### src/rtl/logic_op_fifo.sv
// Four-mode bitwise logic unit (AND/OR/XOR/NAND) whose results are buffered in a
// DEPTH-entry show-ahead FIFO with valid/ready on both sides, occupancy and high-water mark.
module logic_op_fifo #(
    parameter int WIDTH = 8,
    parameter int DEPTH = 123,
    localparam int PTR_W = $clog2(DEPTH),
    localparam int CNT_W = $clog2(DEPTH + 1)
) (
    input  logic             clk,
    input  logic             rst,
    input  logic             clr,
    input  logic             in_valid,
    output logic             in_ready,
    input  logic [WIDTH-1:0] a,
    input  logic [WIDTH-1:0] b,
    input  logic [1:0]       op,
    output logic             out_valid,
    input  logic             out_ready,
    output logic [WIDTH-1:0] c,
    output logic [CNT_W-1:0] count,
    output logic [CNT_W-1:0] max_count
);

    logic [WIDTH-1:0] mem [DEPTH];
    logic [PTR_W-1:0] wrPtr_q, wrPtr_d;
    logic [PTR_W-1:0] rdPtr_q, rdPtr_d;
    logic [CNT_W-1:0] count_q, count_d;
    logic [CNT_W-1:0] maxCount_q, maxCount_d;
    logic [WIDTH-1:0] result;
    logic             push;
    logic             pop;

    assign in_ready  = (count_q != CNT_W'(DEPTH));
    assign out_valid = (count_q != '0);
    assign push      = in_valid & in_ready;
    assign pop       = out_valid & out_ready;
    assign c         = out_valid ? mem[rdPtr_q] : '0;
    assign count     = count_q;
    assign max_count = maxCount_q;

    always_comb begin
        result = '0;
        case (op)
            2'b00:   result = a & b;
            2'b01:   result = a | b;
            2'b10:   result = a ^ b;
            default: result = ~(a & b);
        endcase
    end

    // Pointers wrap at DEPTH-1 so non-power-of-two depths use every entry.
    always_comb begin
        wrPtr_d    = wrPtr_q;
        rdPtr_d    = rdPtr_q;
        count_d    = count_q;
        maxCount_d = maxCount_q;
        if (clr) begin
            wrPtr_d = '0;
            rdPtr_d = '0;
            count_d = '0;
        end else begin
            if (push) begin
                wrPtr_d = (wrPtr_q == PTR_W'(DEPTH - 1)) ? '0 : wrPtr_q + 1'b1;
            end
            if (pop) begin
                rdPtr_d = (rdPtr_q == PTR_W'(DEPTH - 1)) ? '0 : rdPtr_q + 1'b1;
            end
            case ({push, pop})
                2'b10:   count_d = count_q + 1'b1;
                2'b01:   count_d = count_q - 1'b1;
                default: count_d = count_q;
            endcase
        end
        if (count_d > maxCount_q) begin
            maxCount_d = count_d;
        end
    end

    always_ff @(posedge clk or posedge rst) begin
        if (rst) begin
            wrPtr_q    <= '0;
            rdPtr_q    <= '0;
            count_q    <= '0;
            maxCount_q <= '0;
        end else begin
            wrPtr_q    <= wrPtr_d;
            rdPtr_q    <= rdPtr_d;
            count_q    <= count_d;
            maxCount_q <= maxCount_d;
        end
    end

    // Storage carries no reset; entries are only observable while out_valid is high.
    always_ff @(posedge clk) begin
        if (push && !clr) begin
            mem[wrPtr_q] <= result;
        end
    end

endmodule

### config.mk
export PLATFORM = ihp-sg13g2
export DESIGN_NAME = logic_op_fifo
export DESIGN_NICKNAME = d
export VERILOG_FILES = /design/src/rtl/logic_op_fifo.sv
export SDC_FILE = /design/constraint.sdc
export NUM_CORES = 1
export LEC_CHECK = 0
export ABC_AREA = 1
export BUFFER_PORTS_ARGS = -buffer_cell sg13g2_buf_2
export CORE_ASPECT_RATIO = 1.5
export CORE_UTILIZATION = 58
export DETAILED_ROUTE_END_ITERATION = 6
export PLACE_DENSITY = 0.78
export SYNTH_ARGS = -nofsm -noshare
export SYNTH_HDL_FRONTEND = slang
export SYNTH_SLANG_ARGS = --single-unit
### constraint.sdc
create_clock -name clk -period 5.05 [get_ports clk]
set_clock_uncertainty 0.15 [all_clocks]
set_input_delay 0.7575 -clock clk [delete_from_list [all_inputs] [get_ports clk]]
set_output_delay 0.7575 -clock clk [all_outputs]
set_load 0.03 [all_outputs]
---- After elaboration in Yosys (flattened, before gate mapping) ----
Memory sizes are Yosys's and may differ from the RTL's.
Index checks and enable logic that the tools add are counted.
cells by class
  add/subtract/negate cells ............... 4
  order comparisons ....................... 1
  eq/ne operators ......................... 7
  muxes and demuxes ....................... 12
  bitwise gates (word level) .............. 6
  reduce and logical (&&, ||, !) cells .... 6
operators by type and width
  operator                                           count
  2-to-1 mux 7 bit                                   7
  case mux 8 bit (3 select lines)                    1
  adder 7 x 1 -> 7 bit (second input constant)       3
  == test 7 bit (second input constant)              2
  case mux 7 bit (2 select lines)                    1
  bitwise AND 8 bit                                  1
  2-to-1 mux 8 bit                                   1
  NOT 8 bit                                          1
  OR 8 bit                                           1
  XOR 8 bit                                          1
  > comparator 7 bit                                 1
  inequality test 7 bit (second input constant)      1
  nonzero test 7 bit                                 1
  subtractor 7 x 1 -> 7 bit (second input constant)  1
  == test 2 x 1 -> 1 bit (second input constant)     2
  == test 2 bit (second input constant)              2
  nonzero test 2 bit                                 2
  bitwise AND 1 bit                                  2
  zero test 2 bit                                    1
  2-to-1 mux 1 bit                                   2
  logical AND 1 bit                                  1
  zero test 1 bit                                    1
storage, ports and cells
  flip-flop bits (word level) ............. 28
  RAM bits ................................ 984
  input port bits ......................... 23
  logic and storage cells ................. 41
  memories ................................ 1
memories
  name  depth  bits a word  rd ports  clocked after memory_dff  wr ports  line  source
  mem   123    8            1         0                         1         24    logic [WIDTH-1:0] mem [DEPTH];

---- Longest topological paths before layout ----
Gate-level depths: netlist of the first run.
  depth after elaboration ................. 6
  depth in mapped cells ................... 24
  depth with buffers taken out ............ 22

---- Worst setup path before layout of the first run ----
Ideal clock, no wire load.
  path type ............................... register -> output
  start ................................... register rdPtr_q[1]
  end ..................................... output port c[7]
  data arrival time ....................... 1.657 ns
  path slack .............................. 2.486 ns
  stages on the path, launching flop included .. 13
  buffers on the path ..................... 6
  cell sequence ........................... dfrbpq_1 > buf_1 > buf_1 > nor2_1 > buf_1 > buf_2 > buf_2 > buf_1 > a22oi_1 > a21o_1 > nand4_1 > nand4_1 > a221oi_1
on the way
  longest elaborated chain between the ends .. 2
RTL lines
  item                      line  source
  start: declaration        26    logic [PTR_W-1:0] rdPtr_q, rdPtr_d;
  start signal: assignment  87    rdPtr_q <= rdPtr_d;
  memory (123 x 8 bit)      --
  2-to-1 mux 8 bit          37    assign c = out_valid ? mem[rdPtr_q] : '0;
  end: declaration          19    output logic [WIDTH-1:0] c,
Every way passes these cells.

---- Final worst setup path of the first run ----
  start ................................... register rdPtr_q[3]
  end ..................................... output port c[5]
Same word-level chain as after synthesis.

==> metrics.txt, run 1 <==
status=finished, violations left; failing checks=max-fanout violations; Max transition margin=57.4%; largest fanout on the critical path=8; htree depth=5; CP arrival=3.45 ns; Via Count=41100; # rows=122; Final Hold Vio Count=0; Final period util=86.2%; # resized after CTS=0; Final setup viols=0; Via density=6.51; Metal2 usage=35.2%; drt initial violations=3159; largest net degree at the start of global routing=17; global-route wire length before repair=283 mm; most numerous cell in the Yosys netlist=nand2_1; GRT Total Usage=13.9%; setup TNS=0 ns; max-cap violations=0; CP Launch Type=register; Area contributors post-synth=dfrbpq_1 59%, nand2_1 11%, o21ai_1 11%; crit-path most repeated cell=inv_1; warnings from Yosys=1; Setup Buffers After CTS=0; routing usage on Metal3=20.1%; Hold Path Stages=2; r2r worst-path depth=14; Ports=47; crit path capture type=primary output; Post-synth top cells=1305 x nand2_1, 1025 x o21ai_1, 1012 x dfrbpq_1, 448 x a22oi_1, 444 x buf_1; DRC=0; Hold Crit Class=register to register; gr ovfl total=0; layout cell share with drive strength beyond 1=4.40%; Routed WL per cell=29.9 um; core area=0.143 sq mm; Buffers on Ports=46; Post-Syn Instances=5000; CTS Buf Count=176; n_diodes=0; RSZ-0062 raised after global routing=no; syn avg cell area=16.7 sq um; TritonCTS Sinks=1012; top-area cell type share of the netlist area=59.4%; Worst-Margin Slew=1.07 ns; Setup WS pre-CTS=1.23 ns; Largest stage delay, worst path=0.57 ns; area leader, netlist=dfrbpq_1; Mapped Area=0.0835 sq mm; CTS tree=built; worst-path cell chain=inv_1 > nor2_1 > inv_1 > buf_1 > a21oi_1 > o21ai_1 > and2_1 > a221oi_1 > buf_2; clk slew on worst S/H paths=0.02 ns; Fmax=230 MHz; Die Area=0.172 sq mm; GPL Wtd Cong=0.553; LEAKAGE=3290 nW; count of different cell masters after synthesis=33; max-fanout violation count=1; CTS root buffer=buf_16; HPWL after detailed placement=143 mm; initial antenna violation count=0; number of global-route vias before repair=38800; gr busiest metal=Metal2; Die Span Y=500 um; setup ws final=0.697 ns; DRT Wirelength=189 mm; Clk Latency, worst-skew pair=0.41 ns; hold_buf cts=0; DRT Pass-1 Iters=5; WS Path Type=register to primary output; Initial Utilization=58.5%; Max Buffers Root-to-Sink=4; final antenna-violating net count=0; CP required=4.14 ns; Metal4 global-route usage=1.79%; PwrDens=206 mW/mm^2; Chip Width=345 um; tapcell count=0; Net count, final=6337; Seq/Total Area, Yosys=59.4%; Pins Over Slew Limit=0; peak supply drop=0.0126 V; slowest CP cell=nor2_1; area grow syn2layout=19.3%; ys flop type=dfrbpq_1; Synth Register Bits=1012; minimum clock period=4.35 ns
-- sequential cells by signal, summed over array words and instances (netlist names) --
| register | cells |
|---|---|
| mem | 984 |
| max_count | 7 |
| rdPtr_q | 7 |
| count | 7 |
| wrPtr_q | 7 |
-- area by class of cell --
cell class                      count  area, sq um
Clock buffer                      177         8030
Clock inverter                      1         10.9
Fill cell                        6456        43100
Inverter                           67          374
Multi-Input combinational cell   3358        29200
Sequential cell                  1012        49600
Tie cell                          984         7140
Timing Repair Buffer              715         5320
-- per-layer routing --
layer / share of wire (%) / up-vias / routed length, um
Metal5: 0.21 / - / 405
Metal4: 9.8 / 53 / 18600
Metal3: 40 / 2202 / 74700
Metal2: 50 / 19200 / 95000
Metal1: - / 19700 / -
-- worst max-delay path: cells and delay by family, from the launching register on --
| kind | cells | cell delay [ns] |
|---|---|---|
| buf+inv | 4 | 1.17 |
| compound gates | 3 | 0.78 |
| simple gates | 2 | 0.73 |
| flops | 1 | 0.36 |
-- placed cells by master, fill, tap and decap left out --
master and n:
a21oi_2 1, o21ai_1 1025, buf_4 3, inv_4 2, nor3_1 31, a21o_1 19, nor2b_2 2, buf_2 61
dfrbpq_1 1012, a21oi_1 157, inv_1 64, nand2_1 1305, nor2b_1 5, and3_1 4, tiehi 984, nor2_1 43
buf_16 177, nand3b_1 1, nand2b_1 23, nand4_1 13, xor2_1 1, a22oi_1 448, nor2_2 8, xnor2_1 8
nand3_1 206, nand2_2 21, nor4_1 8, inv_2 2, or3_1 1, and2_1 9, a221oi_1 18, buf_1 651
nand2b_2 1
-- kinds of logic after synthesis --
| kind of cell | after synthesis | share of synthesized area [%] |
|---|---|---|
| AND/OR/NAND/NOR | 1681 | 15.5 |
| AO/OA/AOI/OAI | 1668 | 19.3 |
| flip-flops | 1012 | 59.4 |
| buffers and inverters | 629 | 5.72 |
| XOR/XNOR | 9 | 0.156 |
| other | 1 | 0.00869 |
-- worst paths after layout --
path	to	slack [ns]	from
hold / removal	mem[56][7]	0.14	mem[56][7]
setup / recovery	c[5]	0.70	rdPtr_q[3]
hold reg to reg	mem[56][7]	0.14	mem[56][7]
min in group asynchronous	max_count[4]	0.61	rst
setup reg to reg	mem[72][7]	1.87	count[2]
max in group asynchronous	wrPtr_q[5]	3.47	rst
-- stage by stage --
step / cell area (sq um) / power [mW] / utilization, % / cells / hold WS, ns
after global routing: 99600 / 21.0 / 69.8 / 6314 / 0.146
after detailed placement: 91600 / 13.0 / 64.2 / 6136 / 0.131
after CTS: 99600 / 20.5 / 69.8 / 6314 / 0.139
final: 99600 / 20.5 / 69.8 / 6314 / 0.136
after global placement: 91600 / 13.0 / 64.2 / 6136 / 0.126
after floorplan: 90700 / 12.4 / - / 5983 / 0.116
-- power by group --
group / switching (mW) / internal (mW) / total, mW
registers: 0.105 / 11.2 / 11.3
logic: 1.29 / 0.405 / 1.69
clock network: 2.46 / 5.10 / 7.57
No activity file was read; power rests on OpenSTA's default activity.
==> inputs of run 2 (changes only) <==
GPL_TIMING_DRIVEN = 0   (was not set)
==> run 2 against run 1 <==
The flow finishes with violations (design-rule violations, max-fanout violations, negative setup slack). Power up 6.3%. Non-clock buffer count up 281. Maximum frequency down 16%. Hold slack worse by 0.00054 ns. Clock power up 1%. Via count up 16%.
==> metrics.txt, run 2 (synthesized netlist as in run 1, its figures left out) <==
failing checks=design-rule violations, max-fanout violations, negative setup slack; Pins Over Slew Limit=0 (unchanged); FF+latch area=0.0496 sq mm (unchanged); Clk Latency, worst-skew pair=0.46 ns (+0.05 ns); worst-path cell chain=buf_1 > buf_1 > inv_1 > buf_1 > buf_2 > buf_1 > buf_2 > a21oi_1 > nand3_1 > nand3_1 > nand4_1 > nand4_1 > a221oi_1 > buf_2; Via density=7.21 (+11%); CTS root buffer=buf_16; flop-to-flop setup slack=1.71 ns (-0.16 ns); GRT Total Usage=22.1% (+8.2 points); Final Hold Vio Count=0 (unchanged); CP arrival=4.26 ns (+0.81 ns); routed length on Metal3=110 mm (+47%); crit path from=rdPtr_q[2]; CTS tree=built; DRC=2 (+2); RSZ-0062 raised after global routing=yes; n_diodes=0 (unchanged); Hold Path Origin=mem[106][5]; Metal4 WL=71.2 mm (+280%); Final period util=102% (+16 points); max-fanout violation count=1 (unchanged); PwrDens=214 mW/mm^2 (+3.7%); Net count, final=6618 (+4.4%); peak supply drop=0.0130 V (+2.8%); TritonCTS Sinks=1012 (unchanged); CP required=4.14 ns (about the same); gr ovfl total=0 (unchanged); GPL Wtd Cong=0.634 (+14%); setup ws final=-0.115 ns (-0.812 ns); Largest Register=mem; clk slew on worst S/H paths=0.03 ns (about the same); tightest hold margin=0.136 ns (-0.000539 ns); Initial Utilization=58.5% (unchanged); drt initial violations=7099 (+120%); Via Count=47500 (+16%); Post-DP Area=0.0939 sq mm (+2.5%); area grow syn2layout=22.2%; CP Launch Type=register; Post-Route Utilization=71.5% (+1.7 points); Hold Crit Class=register to register; Crit Reg-Reg Endpoint=mem[95][3]; Max transition margin=70.0% (+13 points); crit path capture type=primary output; Ports=47 (unchanged); HPWL after detailed placement=232 mm (+62%); commonest non-fill, non-tap cell in the layout=nand2_1; DRT Wirelength=301 mm (+59%); crit-path most repeated cell=buf_1; Max Buffers Root-to-Sink=4 (unchanged); Worst-Margin Slew=0.752 ns (-0.316 ns); Largest stage delay, worst path=0.39 ns (-0.18 ns); WS Path Type=register to primary output; post-route cell area=0.102 sq mm (+2.4%); max-cap violations=0 (unchanged); layout cell share with drive strength beyond 1=6.55% (+2.1 points); # rows=122 (unchanged); status=finished, violations left; Critical Path End=c[7]; Routed WL per cell=45.6 um (+53%); Setup Buffers After CTS=0 (unchanged); tapcell count=0 (unchanged); Crit Reg-Reg Startpoint=count[0]; Largest register FFs=984 (unchanged); largest net degree at the start of global routing=17 (unchanged); CTS Buf Count=176 (unchanged); final antenna-violating net count=0 (unchanged); global-route wire length before repair=402 mm (+42%); htree depth=5 (unchanged); Die Span Y=500 um (unchanged); Cells after DPL=6417 (+4.6%); setup TNS=-0.298 ns (-0.298 ns); Buffers on Ports=44 (-4.3%); slowest CP cell=a221oi_1; initial antenna violation count=4 (+4); power consumption=21.8 mW (+6.3%); largest fanout on the critical path=8 (unchanged); Multi-input gate area=0.0292 sq mm (unchanged); Setup WS pre-CTS=0.189 ns (-1.04 ns); Fmax=194 MHz (-16%); r2r worst-path depth=15 (+1); core area=0.143 sq mm (unchanged); LEAKAGE=3150 nW (-4.3%); minimum clock period=5.16 ns (+0.812 ns); non-filler cells, final=6595 (+4.5%); WL Metal2=115 mm (+21%); Die Area=0.172 sq mm (unchanged); Final setup viols=5 (+5); Chip Width=345 um (unchanged); number of global-route vias before repair=42200 (+8.8%); DRT Pass-1 Iters=7 (+2); most frequent cells in the layout=1305 x nand2_1, 1025 x o21ai_1, 1012 x dfrbpq_1; Fillers=6475 (+0.29%)
==> run 2: final cells by class <==
cell class	instances	share of cell area (%)
inverters	67	0.366
multi-input cells	3358	28.6
clock inverters	1	0.0107
flip-flops and latches	1012	48.6
repair buffers	434	3.27
clock buffers	177	7.87
plain buffers	562	4.32
tie cells	984	7.00
==> run 2: timing repair <==
action / CTS / global route
hold buffers: 0 / 0
endpoints found under the setup margin: 7 / 7
resized for setup: 17 / 41
==> run 2: how the worst min path moves through the flow <==
stage,endpoint,slack [ns],cells past startpoint
floorplan,mem[120][1],0.12,2
global placement,mem[121][1],0.13,2
detailed placement,mem[122][5],0.13,2
CTS,mem[121][5],0.14,2
global route,mem[83][0],0.15,2
finish,mem[106][5],0.14,2
==> run 2: power breakdown <==
group,internal (mW),switching [mW]
registers,11.2,0.0944
clock network,5.10,2.55
logic,0.509,2.38
total,16.8,5.03
==> run 2: worst max-delay path, delay by kind of cell, from the launching register on <==
family | cells | cell delay, ns
simple gates | 4 | 0.77
buf+inv | 8 | 2.31
compound gates | 2 | 0.47
flops | 1 | 0.18
==> run 2: layer usage <==
layer   part of all wire (%)  track usage, %
Metal3                    37            29.3
Metal2                    38            48.9
Metal4                    24            12.2
Metal5                   1.6           0.738
==> inputs of run 3 (changes only) <==
CELL_PAD_IN_SITES_DETAIL_PLACEMENT = 0   (was not set)
CELL_PAD_IN_SITES_GLOBAL_PLACEMENT = 2   (was not set)
CORE_UTILIZATION = 46   (was 58)
PLACE_DENSITY = not set   (was 0.78)
PLACE_DENSITY_LB_ADDON = 0.1   (was not set)
==> run 3 against run 2 <==
The run ends with max-fanout violations unresolved. Largest cell class unchanged. Global-route usage down 2.4 points. Non-clock buffer count grew 1. Sequential share of layout area is 0.16 points lower.
==> metrics.txt, run 3 (synthesized netlist as in run 1, its figures left out) <==
LEAKAGE=5350 nW (+70%); Ports=47 (unchanged); clk slew on worst S/H paths=0.03 ns (about the same); setup TNS=0 ns (+0.298 ns); WS Path Type=register to primary output; DRT Pass-1 Iters=5 (-2); Setup Buffers After CTS=0 (unchanged); PwrDens=216 mW/mm^2 (+1.2%); power consumption=22.1 mW (+1.5%); Die Span Y=557 um (+11%); Hold Crit Class=register to register; failing checks=max-fanout violations; CTS root buffer=buf_16; CP arrival=4.10 ns (-0.16 ns); initial antenna violation count=14 (+10); Crit Reg-Reg Startpoint=count[4]; Comb power frac=14.1% (+0.8 points); CP Launch Type=register; Clk Latency, worst-skew pair=0.42 ns (-0.04 ns); number of global-route vias before repair=41700 (-1.3%); global-route wire length before repair=431 mm (+7.1%); Max transition margin=62.1% (-7.9 points); GRT Total Usage=19.7% (-2.4 points); Via density=7.04 (-2.3%); minimum clock period=5.00 ns (-0.160 ns); Hold Path Stages=2 (unchanged); largest net degree at the start of global routing=17 (unchanged); Via Count=46400 (-2.3%); Routed WL per cell=50.4 um (+11%); flop-to-flop setup slack=1.41 ns (-0.30 ns); Cells after DPL=6418 (+0.016%); drt initial violations=5967 (-16%); max-fanout violation count=2 (+1); CTS tree=built; final antenna-violating net count=0 (unchanged); Final setup viols=0 (-5); setup ws final=0.0455 ns (+0.160 ns); DRT Wirelength=332 mm (+11%); # rows=137 (+12%); Pins Over Slew Limit=0 (unchanged); hold_buf cts=0 (unchanged); Final period util=99.1% (-3.2 points); Hold Path End=mem[92][5]; Initial Utilization=46.4% (-12 points); Die Area=0.213 sq mm (+24%); gr ovfl total=0 (unchanged); Chip Width=383 um (+11%); Largest Register=mem; Fmax=200 MHz (+3.2%); CTS Buf Count=176 (unchanged); Setup WS pre-CTS=-0.413 ns (-0.602 ns); Int Pwr=16.8 mW (+0.34%); Crit Reg-Reg Endpoint=mem[15][3]; layout cell share with drive strength beyond 1=7.69% (+1.1 points); P_sw=5.30 mW (+5.3%); GPL Wtd Cong=0.541 (-15%); Hold Path Origin=mem[92][5]; htree depth=5 (unchanged); RSZ-0062 raised after global routing=no; most frequent cells in the layout=1305 x nand2_1, 1025 x o21ai_1, 1012 x dfrbpq_1; Net count, final=6619 (+0.015%); crit path capture type=primary output; switching share of power=23.9% (+0.86 points); HPWL after detailed placement=261 mm (+12%); non-filler cells, final=6597 (+0.030%); tightest hold margin=0.137 ns (+0.00161 ns); max-cap violations=0 (unchanged); DRC=0 (-2); sequential share of power=50.9% (-0.7 points); tapcell count=0 (unchanged); commonest non-fill, non-tap cell in the layout=nand2_1; peak supply drop=0.0162 V (+25%); Max Buffers Root-to-Sink=4 (unchanged); TritonCTS Sinks=1012 (unchanged); CP required=4.14 ns (about the same); Clk pwr share=35.1% (about the same); largest fanout on the critical path=8 (unchanged); core area=0.180 sq mm (+26%); Worst-Margin Slew=0.951 ns (+0.199 ns); status=finished, violations left; Final Hold Vio Count=0 (unchanged); r2r worst-path depth=14 (-1); Largest register FFs=984 (unchanged); Buffers on Ports=44 (unchanged); area grow syn2layout=22.6%
==> run 3: cell count changes in the layout (fill, tap and decap cells not counted), sizes merged <==
| cell | previous run | this run |
|---|---|---|
| antennanp | 0 | 1 |
| buf | 1173 | 1174 |
==> run 3: power by group through the flow <==
stage,logic [mW],registers [mW],clock network (mW)
after floorplan,1.00,11.4,0
after global placement,2.52,11.3,0
after detailed placement,2.93,11.3,0
after CTS,2.98,11.3,7.68
after global routing,3.22,11.3,7.98
final,3.12,11.3,7.77
==> run 3: through the flow <==
stage	util, %	area (sq um)
2_1_floorplan	-	90700
5_1_grt	56.9	102000
4_1_cts	56.8	102000
3_3_place_gp	50.6	91100
3_5_place_dp	52.2	93900
6_report	56.9	102000
==> run 3: repair_timing <==
action                     CTS  global route
setup endpoints to repair    8             8
gates resized for setup     99            64
pin swaps                    4             5
==> run 3: how the worst max path moves through the flow <==
stage / start / end / slack (ns) / cells past startpoint
5_1_grt: rdPtr_q[0] / c[6] / 0.007 / 15
4_1_cts: rdPtr_q[2] / c[4] / 0.001 / 12
3_3_place_gp: rdPtr_q[1] / c[4] / 0.44 / 14
6_report: rdPtr_q[0] / c[0] / 0.05 / 16
2_1_floorplan: rdPtr_q[1] / c[7] / 2.49 / 12
3_5_place_dp: rdPtr_q[1] / c[4] / -0.41 / 18
==> run 3: cell type report <==
class	count	area, sq um
Fill cell	9866	77600
Clock buffer	177	8030
Inverter	67	376
Antenna cell	1	5.44
Sequential cell	1012	49600
Clock inverter	1	10.9
Timing Repair Buffer	435	3570
Multi-Input combinational cell	3358	29200
Tie cell	984	7140
Buffer	562	4470
==> run 3: layer usage <==
metal,global-route usage (%),share of wire (%),routed length [um],up-vias
Metal1,-,-,-,20300
Metal3,28.2,40,132000,3429
Metal5,0.110,0.76,2540,-
Metal4,6.42,17,55500,222
Metal2,46.5,43,142000,22500
==> run 3: critical path, stage by stage, from the launching register on <==
cell and delay [ns]:
dfrbpq_1 0.17, buf_1 0.10, nor2_1 0.08, buf_1 0.24
buf_1 0.22, buf_2 0.24, buf_1 0.24, buf_1 0.28
buf_2 0.25, buf_2 0.30, a22oi_1 0.14, nand3_1 0.08
nand3_1 0.31, a221oi_1 0.53, o21ai_1 0.12, a21oi_1 0.19
buf_2 0.17
